[src/rtl/note_sequencer.sv]
// Song-track reader for one voice: fetches words from a 1-cycle-latency ROM,
// decodes notes and control commands, and hands notes to note_player.
module note_sequencer #(
  parameter int ADDR_W   = 8,
  parameter int MAX_CMDS = 4
) (
  input  logic              i_clk,
  input  logic              i_rst_n,
  input  logic              i_start,
  input  logic              i_stop,
  input  logic [ADDR_W-1:0] i_start_addr,
  output logic [ADDR_W-1:0] o_rom_addr,
  input  logic [15:0]       i_rom_data,
  output logic              o_load,
  output logic [5:0]        o_pitch,
  output logic [4:0]        o_duration,
  output logic [3:0]        o_instrument,
  input  logic              i_done,
  output logic              o_playing,
  output logic              o_finished,
  output logic              o_error
);

  localparam int CNT_W = $clog2(MAX_CMDS + 1);

  localparam logic [2:0] S_IDLE   = 3'd0;
  localparam logic [2:0] S_WAIT   = 3'd1;
  localparam logic [2:0] S_DECODE = 3'd2;
  localparam logic [2:0] S_LOAD   = 3'd3;
  localparam logic [2:0] S_PLAY   = 3'd4;

  logic [2:0]       state;
  logic [CNT_W-1:0] cmd_cnt;
  logic [CNT_W-1:0] cmd_next;
  logic             is_note;
  logic             is_end;
  logic             is_jump;
  logic             cmd_limit;

  assign is_note   = ~i_rom_data[15];
  assign is_end    = i_rom_data[15] & (i_rom_data[14:13] == 2'b00);
  assign is_jump   = i_rom_data[15] & (i_rom_data[14:13] == 2'b01);
  assign cmd_next  = cmd_cnt + CNT_W'(1);
  assign cmd_limit = (cmd_next == CNT_W'(MAX_CMDS));

  // Strobes default low every cycle; stop overrides everything but keeps address and note fields.
  always_ff @(posedge i_clk or negedge i_rst_n) begin
    if (!i_rst_n) begin
      state        <= S_IDLE;
      cmd_cnt      <= '0;
      o_rom_addr   <= '0;
      o_pitch      <= '0;
      o_duration   <= '0;
      o_instrument <= '0;
      o_load       <= 1'b0;
      o_playing    <= 1'b0;
      o_finished   <= 1'b0;
      o_error      <= 1'b0;
    end else begin
      o_load     <= 1'b0;
      o_finished <= 1'b0;
      o_error    <= 1'b0;
      if (i_stop) begin
        state     <= S_IDLE;
        o_playing <= 1'b0;
      end else begin
        case (state)
          S_IDLE: begin
            if (i_start) begin
              o_rom_addr <= i_start_addr;
              cmd_cnt    <= '0;
              state      <= S_WAIT;
              o_playing  <= 1'b1;
            end
          end
          S_WAIT: state <= S_DECODE;
          S_DECODE: begin
            if (is_note) begin
              o_pitch      <= i_rom_data[14:9];
              o_duration   <= i_rom_data[8:4];
              o_instrument <= i_rom_data[3:0];
              cmd_cnt      <= '0;
              o_load       <= 1'b1;
              state        <= S_LOAD;
            end else if (is_end) begin
              o_finished <= 1'b1;
              o_playing  <= 1'b0;
              state      <= S_IDLE;
            end else if (cmd_limit) begin
              // Too many commands in a row: abort without moving the address.
              cmd_cnt   <= cmd_next;
              o_error   <= 1'b1;
              o_playing <= 1'b0;
              state     <= S_IDLE;
            end else begin
              cmd_cnt    <= cmd_next;
              o_rom_addr <= is_jump ? i_rom_data[ADDR_W-1:0] : o_rom_addr + ADDR_W'(1);
              state      <= S_WAIT;
            end
          end
          S_LOAD: state <= S_PLAY;
          S_PLAY: begin
            if (i_done) begin
              o_rom_addr <= o_rom_addr + ADDR_W'(1);
              state      <= S_WAIT;
            end
          end
          default: begin
            state     <= S_IDLE;
            o_playing <= 1'b0;
          end
        endcase
      end
    end
  end

endmodule

[config.mk]
export PLATFORM = asap7
export DESIGN_NAME = note_sequencer
export DESIGN_NICKNAME = d
export VERILOG_FILES = /design/src/rtl/note_sequencer.sv
export SDC_FILE = /design/constraint.sdc
export NUM_CORES = 1
export LEC_CHECK = 0
export BUFFER_PORTS_ARGS = -buffer_cell BUFx4_ASAP7_75t_R
export CAP_MARGIN = 10
export CORE_ASPECT_RATIO = 1.2
export CORE_MARGIN = 1
export CORE_UTILIZATION = 49
export CORNER = BC
export CTS_CLUSTER_DIAMETER = 25
export DETAILED_ROUTE_END_ITERATION = 16
export PLACE_DENSITY = 0.78
export SETUP_SLACK_MARGIN = 15.0
export SLEW_MARGIN = 20
export SYNTH_ARGS = -nofsm -noshare
export SYNTH_HDL_FRONTEND = slang
export SYNTH_SLANG_ARGS = --single-unit
[constraint.sdc]
# times in ps, capacitances in fF
create_clock -name i_clk -period 165 [get_ports i_clk]
set_input_delay 0 -clock i_clk [delete_from_list [all_inputs] [get_ports i_clk]]
set_output_delay 0 -clock i_clk [all_outputs]
set_load 3 [all_outputs]
Yosys cells after proc, flatten, opt, wreduce, memory -nomap -nowiden --
Index checks and enable logic that the tools add are counted.
Storage, ports and cells: input bits 29, word-level logic and storage cells 79, output and inout bits 27, bits in registers 33
Cells by class: bitwise logic cells 4, equal/unequal tests 17, add/subtract/negate cells 2, reduce and logical (&&, ||, !) cells 10, muxes and demuxes 36
Operator list (number):
- $mux W8 | 6
- $pmux W8 S3 | 1
- $mux W1 | 19
- $mux W3 | 6
- $pmux W3 S5 | 1
- $ne A3 B3 Y1 const B | 4
- $ne A2 B2 Y1 const B | 5
- $add A8 B1 Y8 const B | 1
- $reduce_and A4 Y1 | 2
- $reduce_and A7 Y1 | 1
- $eq A3 B2 Y1 const B | 2
- $eq A3 B3 Y1 const B | 2
- $pmux W3 S2 | 1
- $ne A4 B4 Y1 const B | 1
- $add A3 B1 Y3 const B | 1
- $eq A3 B1 Y1 const B | 1
- $logic_not A3 Y1 | 1
- $pmux W1 S3 | 1
- $reduce_and A3 Y1 | 1
- $reduce_bool A3 Y1 | 1
- $reduce_or A3 Y1 | 1
- $and A1 B1 Y1 | 2
- $eq A2 B1 Y1 const B | 1
- $logic_not A2 Y1 | 1
- other kinds (5) | 6

Depth between registers and ports, before layout --
Gate-level depths: netlist of the first run.
word-level depth 7, depth in mapped cells 7, mapped depth without buffers 5

Worst setup path after synthesis of the first run --
No wires, ideal clock.
kind reg2reg, from reg o_rom_addr[1], to reg o_rom_addr[7], path buffers 0, setup time 15.5 ps, cell stages (with the launch flop) 6, path slack -17.0 ps, required time 149.5 ps, clock period less this slack 182.0 ps, arrival time 166.5 ps, cell sequence DFFASRHQNx1 -> OR5x1 -> OR3x1 -> OR2x2 -> OA222x2 -> OAI22x1
Between the ends: word-level cells in the longest chain between the ends 6, elaborated cells between the ends (all ways) 7, those cells by class add/sub (1); mux (6)
RTL lines:
- start: declaration | RTL line 12 | output logic [ADDR_W-1:0] o_rom_addr,
- start signal: assignment | RTL line 70 | o_rom_addr <= i_start_addr;
- start signal: assignment | RTL line 97 | o_rom_addr <= is_jump ? i_rom_data[ADDR_W-1:0] : o_rom_addr + ADDR_W'(1);
- start signal: assignment | RTL line 104 | o_rom_addr <= o_rom_addr + ADDR_W'(1);
- $add A8 B1 Y8 (*) | RTL line 97, 104
- $mux W8 | RTL line 97
- $mux W8 | RTL line 89 | end else if (cmd_limit) begin
- $mux W8 | RTL line 85 | end else if (is_end) begin
- $mux W8 | RTL line 78 | if (is_note) begin
- $pmux W8 S3 (*) | RTL line 67 | case (state)
Mark *: on every way between the ends. The rest lies on a longest branch, timed or not. The select of a mux whose other input is x is not followed. A chain may end at the register's enable or synchronous reset.

Worst setup path in the final report of the first run --
from reg state[1], to reg o_rom_addr[0]
Between the ends: word-level cells in the longest chain between the ends 3, elaborated cells between the ends (all ways) 11, those cells by class eq/ne (7); mux (1); reduce/logical (3)
RTL lines:
- start: declaration | RTL line 32 | logic [2:0] state;
- start signal: assignment | RTL line 49 | state <= S_IDLE;
- start signal: assignment | RTL line 64 | state <= S_IDLE;
- start signal: assignment | RTL line 72 | state <= S_WAIT;
- $eq A3 B2 Y1 (tied with other cells) | RTL line 67
- $ne A2 B2 Y1 (no line) / $reduce_bool A3 Y1 (equally long branches)
- $reduce_and A7 Y1 (no line)
Parallel ways exist; a longest one is shown, timed or not.

==> implementation parameters, run 1 <==
Parameter                              Value

Routing
  Total detailed-routing wirelength    703 µm
  Total via count in the routed design    2615
  Wire length per cell after detailed routing    1.62 µm
  Detailed-router iteration count before antenna repair    4
  Final ANT Viol Nets    0
  Via density per instance    6.03
  Number of design-rule violations left by the first detailed-router iteration    63
  DRC Markers    0

Logic synthesis
  Synthesized-area fraction occupied by ao, oa, aoi and oai cells    0.247
  Flip-flop and latch count after synthesis    33
  Syn avg cell area    0.136 µm²
  Post-synthesis share of cell area spent on full adders, half adders and majority gates    0
  Combinational family with the most area after synthesis    compound AO/OA/AOI/OAI gates
  Cells taking the most area after synthesis    DFFASRHQNx1 (45%), INVx1 (7.4%), AND2x2 (4.7%), OAI22x1 (4.2%), OA211x2 (4.2%)
  Sequential area share after synthesis    0.450
  Number of distinct library cells after synthesis    34
  Largest area contributor in the netlist    DFFASRHQNx1
  Netlist Area Pre-Place    27.8 µm²
  Basic-gate share of the synthesized area counting and, or, nand and nor cells    0.192
  Share of the synthesized area in the top cell type    0.450
  Parity-gate share of the synthesized area counting xor and xnor cells    0.0115
  Instance count of the mapped netlist    205
  Number of warnings reported in the yosys synthesis log    1

Outcome
  Result of the run    finished with violations
  Violations in the final reports    negative setup slack

Clocking
  Clock tree from TritonCTS    built
  Clock transition time at the flip-flop clock pins of the worst setup and hold paths    22 ps
  Clock latency at the later pin of the worst-skew pair    37 ps
  Deepest clock path buffer count    2
  Clock root buffer    BUFx2
  Total number of H-tree levels    2
  Number of clock sinks    33
  Num CTS Buffers    5

Placement
  Number of cells in the design after placement    374
  Total of buffers placed on input and output ports    55
  Placer's final routability congestion estimate    0.522
  Detail Placement HPWL    497 µm

Setup path
  Cell-by-cell trace of the critical path    BUFx6f, OR4x1, AND3x4, AO222x2, OA21x2
  Worst setup EP type    flip-flop
  Worst path bufs/invs    1
  Kind of start point of the critical path    flip-flop
  Worst Path Arrival    216 ps
  CP Max Fanout    6
  Maximum single-stage delay on the critical path    49 ps
  WS Path Type    reg2reg
  Kind of cell with the highest combined delay on the critical path    simple AND/OR/NAND/NOR gates
  Critical Path RT    199 ps
  Crit-path slowest cell    DFFASRHQNx1

Timing
  Min Tclk post-route    181 ps
  Period Utilization, post-route    1.10
  Number of pins with negative max-slew slack in the final report    0
  Hold Worst Slack    2.43 ps
  Upper clock frequency limit    5510 MHz
  Aggregate negative setup slack    -333 ps
  Pin slew with the least headroom to its limit    111 ps
  Max_slew headroom    0.652
  Setup repair after global routing missed its margin    yes
  Final Hold Violating Endpoints    0
  Clock Skew    3.44 ps
  Setup slack of the critical path after layout    -16.4 ps
  Setup violators final    27

Global route
  Via count of the first global-routing pass    2587
  Pin count of the biggest net entering global routing    34
  Overall fraction of global-route tracks in use    0.0998
  Gr ovfl total    0
  First-pass GRT wire length    1.15 mm

Floorplanning
  Vertical die dimension    10.3 µm
  Die Area    91.0 µm²
  Effective utilization at floorplan    0.505
  Horizontal die dimension    8.88 µm
  Total number of placement rows    30
  Ports    56
  CORE AREA    55.1 µm²

Final layout
  Share of post-route cells with drive strength above 1    0.545
  Layout Nets    402
  Post-route insts no fill    434
  Area growth from synthesis to layout    61.5%
  ANT cells    0

Power
  Peak supply drop    7.98 mV
  Power density cells    35200 mW/mm²
  Leak Pwr    25.8 nW

Flow run
  Number of maximum-capacitance violations    0

Worst hold path
  Hold crit path type    in2reg
[logic make-up after synthesis]
logic type	count (synthesis)
and+or+nand+nor	57
AOI/OAI and AO/OA	58
buffers and inverters	54
DFF	33
other	1
xor gates and xnor gates	2
[flip-flops by register name (all words and copies together), names as in the netlist]
| register | cells |
|---|---|
| o_playing | 1 |
| o_duration | 5 |
| state | 3 |
| o_finished | 1 |
| o_rom_addr | 8 |
| o_pitch | 6 |
| o_instrument | 4 |
| cmd_cnt | 3 |
| o_error | 1 |
| o_load | 1 |
[tightest hold or removal path, stage by stage]
cell and delay (ps):
BUFx2 10, BUFx4 17, INVx1 5, OA222x2 15
OAI22x1 6
[report_power, final]
group	internal, W	switching (W)
registers	0.000422	0.0000498
clock network	0.0000789	0.000102
logic	0.000513	0.000415
total	0.00101	0.000567
[per-layer routing]
| metal | up-vias | part of all wire | wire length (µm) | global-route usage |
|---|---|---|---|---|
| M7 | - | 0 | 0 | 0 |
| M6 | 0 | 0 | 0 | 0 |
| M5 | 0 | 0.048 | 34 | 0.0310 |
| M4 | 40 | 0.091 | 64 | 0.0242 |
| M3 | 181 | 0.55 | 386 | 0.237 |
| M2 | 1401 | 0.31 | 218 | 0.188 |
| M1 | 993 | - | - | - |
[synthesized netlist by cell type (all sizes together)]
cell type	n
AND3	4
DFFASRHQN	33
OR5	1
INV	49
OR4	2
TIEHI	1
OA21	6
AOI21	5
BUF	5
NAND3	1
AND5	1
OR3	11
AOI22	1
AND2	15
OAI21	1
OA222	4
NAND2	8
OA211	10
XOR2	1
XNOR2	1
AO222	2
OR2	3
AO21	18
OAI22	8
NOR2	11
AO32	3
[path summary, 6_finish.rpt]
check | slack, ps | cells after the start | from | endpoint
setup reg to reg | -16 | 5 | state[1] | o_rom_addr[0]
hold reg to reg | 40 | 1 | o_rom_addr[7] | o_rom_addr[7]
min in group asynchronous | 6 | 3 | i_rst_n | o_duration[2]
setup / recovery | -16 | 5 | state[1] | o_rom_addr[0]
max in group asynchronous | 133 | 3 | i_rst_n | o_instrument[0]
hold / removal | 2 | 5 | i_start_addr[7] | o_rom_addr[7]
[metrics by stage]
stage | power, W | setup slack [ps] | util | cell area, µm²
after floorplan | 0.00103 | -16.4 | - | 29.9
after global placement | 0.00135 | -16.1 | 0.710 | 39.1
after detailed placement | 0.00135 | -17.2 | 0.710 | 39.1
after CTS | 0.00158 | -14.6 | 0.813 | 44.8
after global routing | 0.00163 | -18.2 | 0.815 | 44.9
final | 0.00158 | -16.4 | 0.815 | 44.9
[placed cells by master (no fill, tap or decap), drive strengths merged]
cell type	instances
OR4	2
AO21	18
NOR2	11
OAI21	1
AND2	15
NAND2	8
OR5	1
AOI21	5
AOI22	2
DFFASRHQN	33
INV	51
OAI22	8
BUF	138
OA21	7
OA222	4
XNOR2	1
AND3	4
OA211	10
OR2	3
NAND3	1
AO32	3
TIEHI	33
OR3	11
XOR2	1
AND5	1
AO222	2
[what timing repair did]
action	in CTS	in global routing
setup buffers	9	0
pin swaps	12	7
hold buffers	40	0
resized for setup	18	3
setup endpoints to repair	30	30
gates cloned	3	0
hold endpoints to repair	60	0
[area by class of cell]
class | instances | area [µm²]
tie cells | 33 | 1.44
clock buffers | 7 | 0.612
repair inverters | 1 | 0.102
fillers | 249 | 10.2
clock inverters | 1 | 0.0729
flip-flops and latches | 33 | 12.5
repair buffers | 131 | 12.2
well taps | 60 | 1.75
inverters | 49 | 2.29
multi-input cells | 119 | 14.0
Note: power is estimated with default switching activity, not from simulation.
==> inputs of run 2 (changes only) <==
--- a/config.mk
+++ b/config.mk
@@ -7,12 +7,12 @@
 export LEC_CHECK = 0
 export BUFFER_PORTS_ARGS = -buffer_cell BUFx4_ASAP7_75t_R
 export CAP_MARGIN = 10
-export CORE_ASPECT_RATIO = 1.2
-export CORE_MARGIN = 1
+export CORE_ASPECT_RATIO = 1.1
 export CORE_UTILIZATION = 49
 export CORNER = BC
 export CTS_CLUSTER_DIAMETER = 25
 export DETAILED_ROUTE_END_ITERATION = 16
+export GPL_ROUTABILITY_DRIVEN = 0
 export PLACE_DENSITY = 0.78
 export SETUP_SLACK_MARGIN = 15.0
 export SLEW_MARGIN = 20
==> run 2 against run 1 <==
Net effect: the flow still finishes with violations (negative setup slack); flip-flop and latch count is the same; setup slack gained 0.44 ps; clock skew grew 0.63 ps; largest cell class unchanged; wire length shrank 6.0%; highest routed layer unchanged; critical path depth grew 2.
==> implementation parameters, run 2 (synthesis results as in run 1) <==
Parameter                              Value

Routing
  Total via count in the routed design    2572 (-1.6%)
  Total detailed-routing wirelength    661 µm (-6.0%)
  Detailed-router iteration count before antenna repair    3 (-1)
  Final ANT Viol Nets    0 (unchanged)
  Via density per instance    6.02 (about the same)
  Wire length per cell after detailed routing    1.55 µm (-4.4%)
  DRC Markers    0 (unchanged)
  Number of design-rule violations left by the first detailed-router iteration    37 (-41%)

Setup path
  Worst setup startpoint    state[2]
  Setup slack, reg-to-reg    -16 ps (about the same)
  Worst Path Arrival    216 ps (about the same)
  Capture instance of the worst register-to-register path    o_pitch[0]
  CP Max Fanout    9 (+3)
  Kind of start point of the critical path    flip-flop
  Register-to-Register Path Depth    7 (+2)
  Start of the worst register-to-register path    state[2]
  Critical Path RT    200 ps (about the same)
  WS Path Type    reg2reg
  Worst setup EP type    flip-flop

Floorplanning
  Vertical die dimension    9.90 µm (-3.4%)
  Effective utilization at floorplan    0.516 (+0.0115)
  Ports    56 (unchanged)
  Horizontal die dimension    9.18 µm (+3.4%)
  Die Area    90.9 µm² (-0.10%)
  Total number of placement rows    28 (-6.7%)
  CORE AREA    53.9 µm² (-2.2%)

Clocking
  Total number of H-tree levels    2 (unchanged)
  Number of clock sinks    33 (unchanged)
  Clock transition time at the flip-flop clock pins of the worst setup and hold paths    24 ps (+2 ps)
  Deepest clock path buffer count    2 (unchanged)
  Clock root buffer    BUFx2
  Num CTS Buffers    5 (unchanged)
  Clock latency at the later pin of the worst-skew pair    39 ps (+2 ps)
  Clock tree from TritonCTS    built

Power
  Leak Pwr    24.9 nW (-3.3%)
  Peak supply drop    7.65 mV (-4.2%)
  Power density cells    36600 mW/mm² (+4.0%)
  Total chip power    0.00162 W (+2.5%)

Global route
  Pin count of the biggest net entering global routing    34 (unchanged)
  Via count of the first global-routing pass    2455 (-5.1%)
  Overall fraction of global-route tracks in use    0.0927 (-0.00708)
  Gr ovfl total    0 (unchanged)
  First-pass GRT wire length    1.10 mm (-4.7%)

Outcome
  Violations in the final reports    negative setup slack
  Result of the run    finished with violations

Timing
  Final Hold Violating Endpoints    0 (unchanged)
  Min Tclk post-route    181 ps (-0.440 ps)
  Max_slew headroom    0.653 (+0.00148)
  Pin slew with the least headroom to its limit    111 ps (-0.474 ps)
  Number of pins with negative max-slew slack in the final report    0 (unchanged)
  Setup violators final    27 (unchanged)
  Clock Skew    4.07 ps (+0.629 ps)
  Setup repair after global routing missed its margin    yes
  Setup slack of the critical path after layout    -15.9 ps (+0.440 ps)
  Upper clock frequency limit    5530 MHz (+0.24%)
  Period Utilization, post-route    1.10 (-0.00267)

Final layout
  Final core occ    0.822 (+0.00716)
  Share of post-route cells with drive strength above 1    0.536 (-0.00907)
  Most common cell after layout, fill and taps aside    BUFx4
  ANT cells    0 (unchanged)
  Layout Nets    399 (-0.75%)
  Biggest register    o_rom_addr
  Flip-flop count of the largest register, all copies and words added    8 (unchanged)
  Most frequent cells in the layout    BUFx4 (55), INVx1 (46), BUFx2 (46)
  Largest registers    o_rom_addr: 8 flops, o_pitch: 6 flops, o_duration: 5 flops
  Area growth from synthesis to layout    59.3%

Placement
  Total of buffers placed on input and output ports    55 (unchanged)
  Detail Placement HPWL    474 µm (-4.6%)

Worst hold path
  Hold crit path type    in2async

Flow run
  Number of maximum-capacitance violations    0 (unchanged)
[run 2: cell types whose count changed in the layout (fill, tap and decap cells not counted), moves of 2 or more]
cell / previous run / this run
BUFx12: 0 / 2
BUFx3: 27 / 30
BUFx6f: 8 / 4
INVx5: 2 / 0
NOR2x1: 9 / 11
NOR2x2: 2 / 0
[run 2: metal layers]
metal	part of all wire	vias up	track usage	wire length, µm
M3	0.49	169	0.188	327
M7	0	-	0	0
M6	0	0	0	0
M1	-	987	-	-
M2	0.34	1373	0.196	223
M5	0.061	0	0.0418	40
M4	0.10	43	0.0287	69
[run 2: how the worst max path moves through the flow]
| stage | end | slack [ps] |
|---|---|---|
| after floorplan | o_rom_addr[7] | -16 |
| after global placement | o_rom_addr[0] | -13 |
| after detailed placement | o_rom_addr[0] | -16 |
| after CTS | o_duration[4] | -14 |
| after global routing | o_instrument[3] | -18 |
| final | o_pitch[0] | -16 |
[run 2: what timing repair did]
| action | in CTS | in global routing |
|---|---|---|
| pin swaps | 15 | 5 |
| endpoints found under the hold margin | 61 | 1 |
| setup endpoints to repair | 31 | 30 |
| setup buffers | 6 | 1 |
| hold buffers | 39 | 1 |
| cloned | 2 | 0 |
| gates resized for setup | 8 | 0 |
[run 2: cell type report]
type,count,area (µm²)
clock buffers,8,0.904
fillers,240,9.58
repair buffers,129,11.7
inverters,49,2.23
well taps,56,1.63
tie cells,33,1.44
flip-flops and latches,33,12.5
multi-input cells,119,13.9
[run 2: critical path, cell delays in order (launching register included)]
cell and delay (ps):
DFFASRHQNx1 45, BUFx6f 17, INVx4 6, OR3x1 21, OR3x2 32, BUFx6f 20
AND2x4 15, AO21x2 17
[run 2: metrics by stage]
stage | cell area (µm²) | hold slack, ps | TNS, ps | std cells | worst slack [ps]
after global placement | 39.0 | 11.6 | -237 | 370 | -13.4
after CTS | 44.1 | 0.116 | -248 | 425 | -13.7
after detailed placement | 39.0 | 11.6 | -270 | 370 | -15.9
after floorplan | 29.9 | -16.9 | -166 | 237 | -16.4
after global routing | 44.3 | 2.06 | -398 | 427 | -18.4
final | 44.3 | 1.97 | -318 | 427 | -15.9
[run 2: where the power goes]
part	switching [W]	internal (W)
Clock	0.000106	0.000130
Sequential	0.0000485	0.000422
Combinational	0.000408	0.000506
Total	0.000562	0.00106
==> inputs of run 3 (changes only) <==
--- a/config.mk
+++ b/config.mk
@@ -5,10 +5,11 @@
 export SDC_FILE = /design/constraint.sdc
 export NUM_CORES = 1
 export LEC_CHECK = 0
+export ABC_AREA = 1
 export BUFFER_PORTS_ARGS = -buffer_cell BUFx4_ASAP7_75t_R
 export CAP_MARGIN = 10
 export CORE_ASPECT_RATIO = 1.1
-export CORE_UTILIZATION = 49
+export CORE_UTILIZATION = 50
 export CORNER = BC
 export CTS_CLUSTER_DIAMETER = 25
 export DETAILED_ROUTE_END_ITERATION = 16
==> run 3 against run 2 <==
Net effect: final area up 11%; critical endpoint is now o_rom_addr[0]; largest power group unchanged; non-clock buffer count grew 12; clock-buffer cell count shrank 1; sequential share of layout area decreased by 2.7 points; area after synthesis is 15% higher; highest routed layer unchanged; wire length rose by 10%; setup slack barely moved; first-iteration DRC count down 68%; the run still ends with negative setup slack unresolved; global-route usage grew 0.098 points; combinational power is 3.9% higher.
==> implementation parameters, run 3 <==
Parameter                              Value

Setup path
  WS Path Type    reg2reg
  Worst Path Arrival    207 ps (-9 ps)
  CP Max Fanout    5 (-4)
  Kind of start point of the critical path    flip-flop
  Critical Path RT    191 ps (-9 ps)
  Worst setup EP type    flip-flop

Power
  Total chip power    0.00170 W (+4.7%)
  Peak supply drop    6.99 mV (-8.6%)
  Sequential group share of total power    0.301 (+0.010)
  Internal Dissipation    0.00103 W (-2.7%)
  Switching share of power    0.393 (+0.0462)
  Clock Power Share    0.140 (-0.006)
  Switching power    0.000667 W (+19%)
  Leak Pwr    27.4 nW (+10%)
  Power density cells    34600 mW/mm² (-5.4%)
  Combinational share of power    0.560 (-0.004)

Logic synthesis
  Flip-flop and latch count after synthesis    33 (unchanged)
  Count leader, synth    INVx1
  Instance count of the mapped netlist    252 (+23%)
  Share of the synthesized area in the top cell type    0.391 (-0.0583)
  Sequential area share after synthesis    0.391 (-0.0583)
  Largest area contributor in the netlist    DFFASRHQNx1
  Syn avg cell area    0.127 µm² (-6.5%)
  Number of warnings reported in the yosys synthesis log    1 (unchanged)
  Cells taking the most area after synthesis    DFFASRHQNx1 (39%), NOR2x1 (11%), OAI21x1 (7.7%), INVx1 (7.5%), NAND2x1 (7.1%)
  List of most frequent post-synthesis cells    INVx1 (55), NOR2x1 (40), DFFASRHQNx1 (33)
  Number of distinct library cells after synthesis    26 (-24%)
  Netlist Area Pre-Place    32.0 µm² (+15%)
  Leading register cell type out of synthesis    DFFASRHQNx1
  Async set-reset flop share out of synthesis    1.00 (unchanged)

Final layout
  Fillers    295 (+23%)
  Largest registers    o_rom_addr: 8 flops, o_pitch: 6 flops, o_duration: 5 flops
  Biggest register    o_rom_addr
  Layout Nets    455 (+14%)
  Most common cell after layout, fill and taps aside    BUFx4
  Area growth from synthesis to layout    53.5%
  Most frequent cells in the layout    BUFx4 (55), INVx1 (52), BUFx2 (51)
  Flip-flop count of the largest register, all copies and words added    8 (unchanged)
  ANT cells    0 (unchanged)
  Share of post-route cells with drive strength above 1    0.417 (-0.120)

Clocking
  Num CTS Buffers    5 (unchanged)
  Clock root buffer    BUFx2
  Total number of H-tree levels    2 (unchanged)
  Clock transition time at the flip-flop clock pins of the worst setup and hold paths    25 ps (about the same)
  Clock tree from TritonCTS    built
  Number of clock sinks    33 (unchanged)
  Deepest clock path buffer count    2 (unchanged)
  Clock latency at the later pin of the worst-skew pair    38 ps (about the same)

Timing
  Aggregate negative setup slack    -292 ps (+25.8 ps)
  Final Hold Violating Endpoints    0 (unchanged)
  Clock Skew    3.38 ps (-0.682 ps)
  Pin slew with the least headroom to its limit    117 ps (+5.95 ps)
  Setup slack of the critical path after layout    -15.9 ps (+0.0251 ps)
  Min Tclk post-route    181 ps (-0.0251 ps)
  Upper clock frequency limit    5530 MHz (about the same)
  Setup repair after global routing missed its margin    yes
  Number of pins with negative max-slew slack in the final report    0 (unchanged)
  Max_slew headroom    0.635 (-0.0186)
  Setup violators final    30 (+11%)
  Period Utilization, post-route    1.10 (about the same)

Routing
  Wire length per cell after detailed routing    1.50 µm (-3.2%)
  Number of design-rule violations left by the first detailed-router iteration    12 (-68%)
  Total detailed-routing wirelength    730 µm (+10%)
  DRC Markers    0 (unchanged)
  Detailed-router iteration count before antenna repair    3 (unchanged)
  Final ANT Viol Nets    0 (unchanged)
  Via density per instance    5.55 (-7.8%)
  Total via count in the routed design    2705 (+5.2%)

Outcome
  Result of the run    finished with violations
  Violations in the final reports    negative setup slack

Floorplanning
  Die Area    99.9 µm² (+9.9%)
  CORE AREA    61.2 µm² (+14%)
  Vertical die dimension    10.4 µm (+4.9%)
  Effective utilization at floorplan    0.522 (+0.00566)
  Total number of placement rows    30 (+7.1%)
  Ports    56 (unchanged)
  Horizontal die dimension    9.62 µm (+4.8%)

Global route
  Overall fraction of global-route tracks in use    0.0937 (+0.000984)
  Via count of the first global-routing pass    2699 (+9.9%)
  First-pass GRT wire length    1.20 mm (+9.8%)
  Pin count of the biggest net entering global routing    34 (unchanged)
  Gr ovfl total    0 (unchanged)

Placement
  Detail Placement HPWL    512 µm (+8.0%)
  Total of buffers placed on input and output ports    55 (unchanged)

Worst hold path
  Hold crit path type    in2async

Flow run
  Number of maximum-capacitance violations    0 (unchanged)
[run 3: kinds of logic after synthesis]
family,after synthesis,share of synthesized area
compound gates,60,0.202
xor+xnor,5,0.0251
buf+inv,63,0.0985
flops,33,0.391
other cells,1,0.00137
simple gates,90,0.281
[run 3: worst max-delay path, cell delays in order, from the launching register on]
cell	delay, ps
DFFASRHQNx1	53
BUFx3	23
NOR2x2	13
AOI211x1	32
INVx2	26
OAI21x1	12
OAI21x1	7
[run 3: repair_timing]
action | in CTS | in global routing
cloned | 1 | 0
setup buffers | 7 | 5
pin swaps | 10 | 6
hold endpoints to repair | 63 | 3
endpoints found under the setup margin | 33 | 33
hold buffers | 43 | 3
resized for setup | 13 | 4
[run 3: worst paths after layout]
path | from | to | slack, ps | cells after the start
max in group asynchronous | i_rst_n | o_pitch[5] | 134 | 3
worst min-delay path | i_rst_n | o_rom_addr[3] | 2 | 3
min in group i_clk | i_rom_data[9] | o_pitch[0] | 2 | 4
worst max-delay path | state[2] | o_rom_addr[0] | -16 | 6
worst min register to register | o_pitch[0] | o_pitch[0] | 52 | 2
worst max register to register | state[2] | o_rom_addr[0] | -16 | 6
[run 3: cell type report]
| cell class | instances | area [µm²] | share of cell area |
|---|---|---|---|
| tie | 33 | 1.44 | 0.0294 |
| clock buffer | 7 | 0.831 | 0.0169 |
| inverter | 57 | 2.61 | 0.0532 |
| tap | 60 | 1.75 | 0.0357 |
| sequential | 33 | 12.5 | 0.255 |
| multi-input combinational | 155 | 16.8 | 0.341 |
| clock inverter | 1 | 0.0875 | 0.00178 |
| timing repair buffer | 141 | 13.1 | 0.267 |
[run 3: per-stage QoR]
stage | hold slack [ps] | utilization | cell area, µm² | worst slack (ps) | instances
global route | 0.189 | 0.801 | 49.1 | -20.1 | 487
detailed placement | 11.7 | 0.701 | 43.0 | -18.4 | 420
finish | 1.87 | 0.801 | 49.1 | -15.9 | 487
CTS | 0.0419 | 0.786 | 48.2 | -12.9 | 479
floorplan | -16.9 | - | 33.5 | -34.3 | 284
global placement | 11.8 | 0.701 | 43.0 | -12.8 | 420
[run 3: power groups by stage]
| stage | clock [W] | sequential (W) | combinational [W] |
|---|---|---|---|
| global placement | 0 | 0.000520 | 0.000881 |
| finish | 0.000237 | 0.000510 | 0.000950 |
| detailed placement | 0 | 0.000521 | 0.000888 |
| floorplan | 0 | 0.000520 | 0.000564 |
| global route | 0.000245 | 0.000518 | 0.000989 |
| CTS | 0.000239 | 0.000510 | 0.000936 |
[run 3: metal layers]
layer	part of all wire	global-route usage	wire [µm]	up-vias
M5	0.032	0.0223	23	0
M4	0.084	0.0283	61	31
M3	0.54	0.207	392	154
M1	-	-	-	1087
M6	0	0	0	0
M2	0.35	0.194	253	1433
M7	0	0	0	-
